===== src/rtl/bcd_pkg.sv =====
// rtl/bcd_pkg.sv - shared constants and types for packed-BCD to binary conversion
package bcd_pkg;

  localparam int BCD_W   = 4;
  localparam int BCD_MAX = 9;
  localparam int NDIG    = 8;
  localparam int BW      = 24;
  localparam int AW      = 27;

  typedef logic [BCD_W-1:0] bcd_digit_t;
  typedef logic [AW-1:0]    acc_t;

  localparam acc_t BIN_MAX = acc_t'((64'd1 << BW) - 64'd1);

endpackage


===== src/rtl/bcd_mac10.sv =====
// rtl/bcd_mac10.sv - combinational acc*10+d Horner step with non-BCD digit flag
module bcd_mac10
  import bcd_pkg::*;
(
  input  acc_t       acc,
  input  bcd_digit_t d,
  output acc_t       nxt,
  output logic       bad
);

  // acc*10 as (acc*8)+(acc*2); AW is wide enough that no wrap can occur
  assign nxt = (acc << 3) + (acc << 1) + acc_t'(d);
  assign bad = (d > bcd_digit_t'(BCD_MAX));

endmodule


===== src/rtl/dec8_to_bin24.sv =====
// rtl/dec8_to_bin24.sv - sequential 8-digit packed BCD to 24-bit binary converter,
// one digit per clock, MS digit first, with overflow saturation and bad-digit flag
module dec8_to_bin24
  import bcd_pkg::*;
(
  input  logic                  clk,
  input  logic                  rst_n,
  input  logic                  st,
  input  logic [NDIG*BCD_W-1:0] DEC,
  output logic [BW-1:0]         BIN,
  output logic                  busy,
  output logic                  done,
  output logic                  ovf,
  output logic                  err_dig
);

  logic [NDIG*BCD_W-1:0] shreg;
  acc_t                  acc;
  logic [3:0]            ptr;
  logic                  bad;

  bcd_digit_t digit;
  acc_t       nxt;
  logic       digit_bad;
  logic       err_fin;
  logic       ovf_fin;

  assign digit = shreg[NDIG*BCD_W-1 -: BCD_W];

  bcd_mac10 u_mac (
    .acc (acc),
    .d   (digit),
    .nxt (nxt),
    .bad (digit_bad)
  );

  // a bad digit masks overflow: the result is meaningless, so it is reported as error only
  assign err_fin = bad | digit_bad;
  assign ovf_fin = !err_fin && (nxt > BIN_MAX);

  always_ff @(posedge clk) begin
    if (!rst_n) begin
      shreg   <= '0;
      acc     <= '0;
      ptr     <= '0;
      bad     <= 1'b0;
      busy    <= 1'b0;
      done    <= 1'b0;
      BIN     <= '0;
      ovf     <= 1'b0;
      err_dig <= 1'b0;
    end else begin
      done <= 1'b0;
      if (st) begin
        shreg <= DEC;
        acc   <= '0;
        ptr   <= 4'(NDIG);
        busy  <= 1'b1;
        bad   <= 1'b0;
      end else if (busy) begin
        acc   <= nxt;
        shreg <= shreg << BCD_W;
        ptr   <= ptr - 4'd1;
        bad   <= err_fin;
        if (ptr == 4'd1) begin
          busy    <= 1'b0;
          done    <= 1'b1;
          err_dig <= err_fin;
          ovf     <= ovf_fin;
          if (err_fin)
            BIN <= '0;
          else if (ovf_fin)
            BIN <= {BW{1'b1}};
          else
            BIN <= nxt[BW-1:0];
        end
      end
    end
  end

endmodule


===== config.mk =====
export PLATFORM = asap7
export DESIGN_NAME = dec8_to_bin24
export DESIGN_NICKNAME = d
export VERILOG_FILES = /design/src/rtl/bcd_pkg.sv /design/src/rtl/bcd_mac10.sv /design/src/rtl/dec8_to_bin24.sv
export SDC_FILE = /design/constraint.sdc
export NUM_CORES = 1
export LEC_CHECK = 0
export BUFFER_PORTS_ARGS = -buffer_cell BUFx2_ASAP7_75t_R
export CORE_MARGIN = 1
export CORE_UTILIZATION = 40
export CORNER = TC
export CTS_CLUSTER_DIAMETER = 10
export DETAILED_ROUTE_END_ITERATION = 10
export GPL_ROUTABILITY_DRIVEN = 1
export SYNTH_ARGS = -nofsm -noshare
export SYNTH_HDL_FRONTEND = slang
export SYNTH_SLANG_ARGS = --single-unit

===== constraint.sdc =====
# times in ps, capacitances in fF
create_clock -name clk -period 580 [get_ports clk]
set_input_delay 87 -clock clk [delete_from_list [all_inputs] [get_ports clk]]
set_output_delay 87 -clock clk [all_outputs]
set_load 3 [all_outputs]

Word level (Yosys, flattened, before mapping):

Cells that the tools add are included.

* magnitude comparators: 2
* bitwise logic cells: 4
* add/sub/neg operators: 3
* mux-type cells: 10
* reduce and logical (&&, ||, !) cells: 6
* equality and inequality tests: 1

Operator list (count)
* two-way mux 32 bit: 2
* two-way mux 24 bit: 2
* adder 27 bit: 1
* adder 27 x 4 -> 27 bit: 1
* > comparator 27 x 24 -> 1 bit, second input constant: 1
* two-way mux 4 bit: 2
* equality test 4 x 1 -> 1 bit, second input constant: 1
* > comparator 4 bit, second input constant: 1
* two-way mux 1 bit: 4
* subtractor 4 x 1 -> 4 bit, second input constant: 1
* NOT 1 bit: 3
* AND reduction 3 bit: 1
* OR reduction 3 bit: 1
* nonzero test 2 bit: 1
* OR reduction 2 bit: 1
* logical AND 1 bit: 1
* logical NOT 1 bit: 1
* OR 1 bit: 1

* bits in registers: 91
* output and inout port bits: 28

Depth between registers and ports, before layout:

Gate-level depths: netlist of the first run.

* word-level depth: 6
* mapped depth: 15
* gate-level depth less buffers: 13

Modules after synthesis:

From an unflattened synthesis of the first run, not the netlist that was laid out.

* cells, all modules: 963
* area, all modules: 108.125 µm²

By module, submodules not included
* dec8_to_bin24: times used 1, sequential area each 26.827 µm², area an instance 61.017 µm², cells an instance 502
* bcd_mac10: times used 1, sequential area each 0.000 µm², area an instance 47.108 µm², cells an instance 461

Least setup slack after synthesis of the first run:

OpenSTA, ideal clock, no wires.

* kind: flip-flop to flip-flop
* from: register acc[0]
* to: register BIN[11]
* data required time: 559.7 ps
* data arrival time: 524.5 ps
* slack: 35.3 ps
* buffers on the path: 1
* library setup time: 20.3 ps
* clock period less this slack: 544.7 ps
* cell stages (with the launch flop): 14
* cell sequence: DFFHQNx1 > FAx1 > FAx1 > INVx1 > OA211x2 > AOI21x1 > AO221x1 > AO211x2 > AO21x1 > AO21x1 > AND2x2 > OA21x2 > BUFx6f > AO221x2

* word-level cells in the longest chain between the ends: 6

RTL lines
* from (decl): RTL line dec8_to_bin24.sv:18 `acc_t acc;`
* from (signal assigned): RTL line dec8_to_bin24.sv:61 `acc <= nxt;`
* adder 27 bit *: RTL line bcd_mac10.sv:12 `assign nxt = (acc << 3) + (acc << 1) + acc_t'(d);`
* adder 27 x 4 -> 27 bit *: RTL line bcd_mac10.sv:12
* > comparator 27 x 24 -> 1 bit: RTL line dec8_to_bin24.sv:39 `assign ovf_fin = !err_fin && (nxt > BIN_MAX);`
* logical AND 1 bit: RTL line dec8_to_bin24.sv:39
* two-way mux 24 bit *: RTL line dec8_to_bin24.sv:72 `else if (ovf_fin)`
* two-way mux 24 bit *: RTL line dec8_to_bin24.sv:70 `if (err_fin)`
* to (signal assigned): RTL line dec8_to_bin24.sv:73 `BIN <= {BW{1'b1}};`
* to (signal assigned): RTL line dec8_to_bin24.sv:75 `BIN <= nxt[BW-1:0];`
* to (decl): RTL line dec8_to_bin24.sv:10 `output logic [BW-1:0] BIN,`

Mark *: on every way between the ends. The rest lies on a longest branch, timed or not.
A chain may end at the register's enable or synchronous reset.

Final worst setup path of the first run:

* from: register shreg[31]
* to: register BIN[11]

* word-level cells in the longest chain between the ends: 6
* elaborated cells on any way between the ends: 8
* classes of those cells: add/sub: 1; order compare: 2; mux: 2; bitwise: 1; reduce/logical: 2

RTL lines
* from (decl): RTL line dec8_to_bin24.sv:17 `logic [NDIG*BCD_W-1:0] shreg;`
* from (signal assigned): RTL line dec8_to_bin24.sv:62 `shreg <= shreg << BCD_W;`
* branches (longest 5 deep; another with adder 27 x 4 -> 27 bit)
* two-way mux 24 bit *: RTL line dec8_to_bin24.sv:70

Mark *: on every way between the ends.

==> summary.md, run 1 <==
| Metric | Value |
|---|---|
| Yosys reg bits | 91 |
| Post-synth top area cell | DFFHQNx1 |
| Post-route minimum period | 548 ps |
| DR pass1 iterations | 4 |
| Sequential power share | 51.7% |
| Post-route ant nets | 0 |
| Floorplan core area | 255 sq um |
| # rows | 59 |
| CP delay by family, top | compound AO/OA/AOI/OAI gates |
| Max stage delay on crit path | 95 ps |
| CP Launch Type | flip-flop |
| Clk buf depth | 2 |
| Setup Viol. Count Final | 0 |
| Sequential area share after synthesis | 25.6% |
| Final wirelength | 2240 um |
| Vias in the first global route | 6925 |
| Top cells by instance count after synthesis | AO21x1 (104), AND2x2 (94), DFFHQNx1 (91) |
| ANT cells | 0 |
| Fin util | 43.7% |
| Synth top area share | 25.6% |
| # hold bufs at CTS | 0 |
| Worst hold stages | 3 |
| Psw | 0.000120 W |
| Status | complete, no violations |
| First-pass GRT wire length | 3470 um |
| Setup CP Type | flip-flop to flip-flop |
| Final Max Slew Viols | 0 |
| Vias/cell | 7.38 |
| # DRC | 0 |
| Clock Sinks | 91 |
| WP data required | 637 ps |
| Area Growth Syn to Fin | 7.88% |
| Worst rel slew slack | 57.2% |
| H-tree levels | 3 |
| Crit path cell chain | FAx1 -> FAx1 -> BUFx3 -> MAJx2 -> OA21x2 -> AO221x1 -> AO211x2 -> AO21x1 -> AO21x1 -> AND2x2 -> OA21x2 -> AO221x2 |
| Drt initial violations | 229 |
| Overflow after GRT | 0 |
| Critical path buffers and inverters | 1 |
| Quantity of I/O buffers inserted on ports | 62 |
| CP max FO | 20 |
| DR WL/cell | 2.16 um |
| Clock Skews | 6.20 ps |
| Reg2Reg Depth | 12 |
| RSZ-0062 raised after global routing | no |
| WHS Endpoint | shreg[25] |
| Max cap viols | 0 |
| Final cell count without fillers | 1037 |
| Mapped cell area | 104 sq um |
| Worst skew pair latency | 70 ps |
| Slew of the pin with the lowest slew margin | 137 ps |
| Die width | 18.1 um |
| Initial core utilization | 40.5% |
| Placed instance count | 1018 |
| CTS root buf | BUFx4 |
| Reg2reg start | shreg[31] |
| Synthesized area per cell | 0.118 sq um |
| Maximum vdd drop | 1300 uV |
| Top Ports | 63 |
| GRT Resource Usage Total | 8.22% |
| Synth top area cells | DFFHQNx1 (26%), AO21x1 (8.8%), AND2x2 (7.9%), OA211x2 (6.0%), NAND2x1 (5.3%) |
| Synth Flop Type | DFFHQNx1 |
| Fmax | 1830 MHz |
| Post-DP HPWL | 1620 um |
| CTS Buf Count | 9 |
| Most frequent cell after synthesis | AO21x1 |
| Die Area | 327 sq um |
| Worst-path clk slew | 34 ps |
| Clock power frac | 31.9% |
| Slowest cell on the critical path | FAx1 |
| Largest net degree at the start of global routing | 47 |
| Final Cycle Share | 94.4% |
| Combinational Power Share | 16.4% |
| Syn Inst Count | 876 |
| Worst min-delay path category | input port to flip-flop |
| NumNets Final | 953 |
| Pwr/cell area | 3430 nW/um^2 |
| CTS resizes | 0 |
| Final Wtd Congestion | 0.568 |
| DIE HEIGHT | 18.1 um |
| Synthesized Nets | 915 |
| Hold_sp | DEC[25] |
| WP data arrival | 605 ps |
| Netlist cell types | 43 |
| Final hold vios | 0 |
| R2R setup slack | 32 ps |
| CTS tree | built |
| Number of synthesis warnings | 1 |
| Critical Path End Type | flip-flop |
| Via Count | 7649 |
| Layout cell share with drive strength beyond 1 | 41.8% |
| Worst R2R End | BIN[11] |
| Leak Pwr | 114 nW |
| Internal power | 0.000263 W |
| Async SR Flop Fraction | 0% |
| Net Sw Frac | 31.2% |
routing by layer:
| layer | track usage, % | wire length (um) |
|---|---|---|
| M2 | 20.8 | 1000 |
| M5 | 1.99 | 60 |
| M3 | 15.8 | 1040 |
| M6 | 0 | 0 |
| M4 | 1.41 | 129 |
| M7 | 0 | 0 |
worst max-delay path by stage:
stage,start,to,slack (ps),depth (start not counted)
2_1_floorplan,acc[0],BIN[11],35,13
3_3_place_gp,shreg[31],BIN[11],8,12
3_5_place_dp,shreg[31],BIN[17],-0.1,12
4_1_cts,shreg[31],BIN[11],0.5,12
5_1_grt,acc[13],BIN[11],11,12
6_report,shreg[31],BIN[11],32,12
metrics by stage:
step                      TNS (ps)  hold slack [ps]  instance area (sq um)  worst slack [ps]  power, W
after floorplan                  0             68.1                    104              35.3  0.000260
after global placement           0             65.6                    109              8.48  0.000269
after detailed placement    -0.100             65.3                    109            -0.100  0.000269
after CTS                        0             44.8                    111             0.538  0.000384
after global routing             0             41.6                    112              10.8  0.000395
final                            0             47.7                    112              32.4  0.000383
tightest hold or removal path, cell delays in order:
cell    delay (ps)
BUFx2           15
AO21x1          18
AND2x2          18
layout by cell type, fill, tap and decap left out, drive strengths merged, types with 3 or more instances in the layout:
| master | netlist | routed |
|---|---|---|
| XNOR2 | 36 | 36 |
| AO32 | 8 | 8 |
| AOI21 | 10 | 10 |
| AND2 | 94 | 94 |
| OR3 | 27 | 27 |
| AO22 | 9 | 9 |
| OR2 | 14 | 14 |
| CKINVDC | 0 | 5 |
| MAJ | 4 | 4 |
| NOR2 | 36 | 36 |
| AO221 | 19 | 19 |
| FA | 4 | 4 |
| AOI22 | 4 | 4 |
| AND4 | 8 | 8 |
| INV | 84 | 86 |
| BUF | 62 | 98 |
| AO211 | 3 | 3 |
| OA21 | 32 | 32 |
| DFFHQN | 91 | 91 |
| NAND2 | 63 | 63 |
| AO21 | 105 | 105 |
| OA211 | 53 | 53 |
| XOR2 | 31 | 31 |
| AND3 | 44 | 44 |
| OR4 | 8 | 8 |
| AOI211 | 5 | 5 |
| OAI21 | 13 | 13 |
power groups by stage:
stage | combinational, W | sequential (W) | clock, W
finish | 0.0000628 | 0.000198 | 0.000122
global route | 0.0000660 | 0.000199 | 0.000130
CTS | 0.0000629 | 0.000198 | 0.000123
detailed placement | 0.0000626 | 0.000206 | 0
global placement | 0.0000627 | 0.000206 | 0
floorplan | 0.0000565 | 0.000204 | 0
area by class of cell:
type                            instances  area, sq um
Timing Repair Buffer                   89         6.88
Multi-Input combinational cell        639         68.4
Clock inverter                          7         1.88
Inverter                               84         3.73
Sequential cell                        91         26.6
Clock buffer                            9        0.919
Fill cell                            1345          144
Tap cell                              118         3.44
sequential cells by signal, summed over array words and instances, names as in the netlist:
register	count
BIN	24
acc	26
bad	1
busy	1
done	1
err_dig	1
ovf	1
ptr	4
shreg	32
timing repair:
| action | in CTS | in global routing |
|---|---|---|
| pin swaps | 1 | 2 |
| setup endpoints to repair | 6 | 20 |
| setup buffers | 0 | 3 |
cell families (layout without fill, tap and decap cells):
family | after synthesis | after routing | share of synthesized area [%]
buffers and inverters | 146 | 189 | 8.40
AND/OR/NAND/NOR | 298 | 298 | 25.8
AO/OA/AOI/OAI | 266 | 266 | 28.5
XOR/XNOR | 67 | 67 | 10.4
flip-flops | 91 | 91 | 25.6
adder cells (fa/ha/maj) | 8 | 8 | 1.29
No activity file was read; power rests on OpenSTA's default activity.
==> inputs of run 2 (changes only) <==
Settings changed: MAX_ROUTING_LAYER set to M5.
==> run 2 against run 1 <==
Effect of this change: via count is essentially flat; first-iteration DRC count grew 22%; clock power grew 31%; cell count barely moved; hold slack better by 2.5 ps; count of clock-buffer cells in the layout up 3; utilization hardly changed; critical path type unchanged; global-route usage is 2.4 points higher; fmax is 0.70% lower; power grew 9.9%; combinational power barely moved.
==> summary.md, run 2 (synthesis gave the netlist of run 1 again) <==
| Metric | Value |
|---|---|
| CP max FO | 20 (unchanged) |
| Slowest cell on the critical path | FAx1 |
| Post-DP HPWL | 1610 um (-0.96%) |
| Setup Viol. Count Final | 0 (unchanged) |
| Worst min-delay path category | input port to flip-flop |
| Vias in the first global route | 6831 (-1.4%) |
| Worst rel slew slack | 55.8% (-1.4 points) |
| Setup TNS | 0 ps (unchanged) |
| Die Area | 327 sq um (unchanged) |
| Placed Area | 109 sq um (unchanged) |
| Via Count | 7656 (+0.092%) |
| CTS tree | built |
| WHS Endpoint | shreg[25] |
| Drt initial violations | 280 (+22%) |
| Post-CTS Setup Bufs | 0 (unchanged) |
| Leak Pwr | 116 nW (+1.2%) |
| Post-route minimum period | 551 ps (+3.88 ps) |
| Max reg flops | 32 (unchanged) |
| Final hold vios | 0 (unchanged) |
| Largest net degree at the start of global routing | 47 (unchanged) |
| Worst hold stages | 3 (unchanged) |
| Commonest non-fill, non-tap cell in the layout | AO21x1 |
| CTS resizes | 0 (unchanged) |
| Worst-path clk slew | 31 ps (-3 ps) |
| Fmax | 1810 MHz (-0.70%) |
| Max stage delay on crit path | 84 ps (-11 ps) |
| Max cap viols | 0 (unchanged) |
| # rows | 59 (unchanged) |
| Clock Sinks | 91 (unchanged) |
| GRT Resource Usage Total | 10.6% (+2.4 points) |
| Critical Path End Type | flip-flop |
| Area Growth Syn to Fin | 7.91% (about the same) |
| Final wirelength | 2220 um (-0.85%) |
| DR WL/cell | 2.14 um (-0.75%) |
| H-tree levels | 3 (unchanged) |
| CTS Buf Count | 9 (unchanged) |
| Status | complete, no violations |
| Layout cell share with drive strength beyond 1 | 41.7% (-0.063 points) |
| Setup CP Type | flip-flop to flip-flop |
| Reg2reg start | shreg[31] |
| Reg2Reg Depth | 12 (unchanged) |
| Overflow after GRT | 0 (unchanged) |
| Crit path cell chain | FAx1 -> FAx1 -> INVx1 -> OA211x2 -> AOI21x1 -> AO221x1 -> OR3x1 -> AOI211x1 -> AOI21x1 -> AO22x2 -> OA21x2 -> AO221x2 |
| Top Ports | 63 (unchanged) |
| Fillcell total | 1326 (-1.4%) |
| Clock Skews | 5.66 ps (-0.541 ps) |
| DR pass1 iterations | 4 (unchanged) |
| Commonest non-fill, non-tap cells in the layout | AO21x1 (104), AND2x2 (94), DFFHQNx1 (90) |
| ANT cells | 0 (unchanged) |
| Final Wtd Congestion | 0.629 (+11%) |
| Post-route ant nets | 0 (unchanged) |
| Die width | 18.1 um (unchanged) |
| R2R setup slack | 29 ps (-4 ps) |
| WP data required | 636 ps (about the same) |
| Final Max Slew Viols | 0 (unchanged) |
| Quantity of I/O buffers inserted on ports | 62 (unchanged) |
| NumNets Final | 952 (-0.10%) |
| First-pass GRT wire length | 3440 um (-0.95%) |
| # DRC | 0 (unchanged) |
| CP Launch Type | flip-flop |
| Design Area, Final | 112 sq um (about the same) |
| DIE HEIGHT | 18.1 um (unchanged) |
| Vias/cell | 7.39 (+0.19%) |
| Worst R2R End | BIN[11] |
| WP data arrival | 607 ps (+3 ps) |
| Top reg by flops | shreg |
| Maximum vdd drop | 1740 uV (+35%) |
| Initial core utilization | 40.5% (unchanged) |
| Pwr/cell area | 3770 nW/um^2 (+9.9%) |
| Clk buf depth | 2 (unchanged) |
| CTS root buf | BUFx4 |
| Final Cycle Share | 95.1% (+0.67 points) |
| Largest registers | shreg: 32 flops, acc: 26 flops, BIN: 24 flops |
| Slew of the pin with the lowest slew margin | 141 ps (+4.55 ps) |
| RSZ-0062 raised after global routing | no |
| Overall Power | 0.000421 W (+9.9%) |
| Floorplan core area | 255 sq um (unchanged) |
| Hold_sp | DEC[25] |
| Worst skew pair latency | 69 ps (about the same) |
| # hold bufs at CTS | 0 (unchanged) |
==> run 2: changes by cell type in the layout (fill, tap and decap cells not counted) <==
| cell | change |
|---|---|
| BUFx24 | +3 |
| CKINVDCx5p33 | -2 |
| BUFx3 | -1 |
| CKINVDCx10 | -1 |
| CKINVDCx8 | -1 |
| INVx3 | +1 |
| INVx5 | -1 |
| INVx8 | +1 |
==> run 2: worst max-delay path by stage <==
stage | startpoint | endpoint | slack (ps) | cells past startpoint
after floorplan | acc[0] | BIN[11] | 35 | 13
final | shreg[31] | BIN[11] | 29 | 12
after CTS | shreg[31] | BIN[12] | 0.3 | 12
after global placement | shreg[31] | BIN[11] | 8 | 12
after detailed placement | shreg[31] | BIN[11] | 0.5 | 12
after global routing | shreg[31] | BIN[11] | 3 | 12
==> run 2: final cells by class <==
| type | count | area, sq um | share of cell area [%] |
|---|---|---|---|
| clock buffers | 12 | 2.23 | 2.00 |
| clock inverters | 4 | 0.685 | 0.613 |
| inverters | 84 | 3.73 | 3.34 |
| multi-input cells | 639 | 68.4 | 61.1 |
| flip-flops and latches | 91 | 26.6 | 23.8 |
| well taps | 118 | 3.44 | 3.08 |
| repair buffers | 88 | 6.79 | 6.08 |
==> run 2: layer usage <==
metal / wire, um / vias up / track usage, %
M6: 0 / 0 / -
M4: 127 / 59 / 1.31
M7: 0 / - / -
M3: 1020 / 323 / 15.2
M2: 1010 / 4219 / 21.1
M1: - / 3055 / -
M5: 64 / 0 / 2.05
==> run 2: critical path, delay by kind of cell (launching register included) <==
family	cells	cell delay, ps
AO/OA/AOI/OAI	8	270
adder cells (fa/ha/maj)	2	145
flip-flops	1	69
AND/OR/NAND/NOR	1	31
buffers and inverters	1	21
==> run 2: stage by stage <==
step	hold slack [ps]	std cells	setup slack (ps)	util, %
finish	50.2	1036	28.5	43.8
global placement	65.5	1018	8.44	42.5
CTS	46.8	1034	0.348	43.7
global route	44.7	1036	2.90	43.8
floorplan	68.1	876	35.3	-
detailed placement	66.0	1018	0.455	42.5
==> run 2: power by group <==
part	internal [W]	switching, W	leakage (nW)
registers	0.000192	0.00000648	20.2
logic	0.0000330	0.0000296	91.7
clock network	0.0000845	0.0000759	3.83
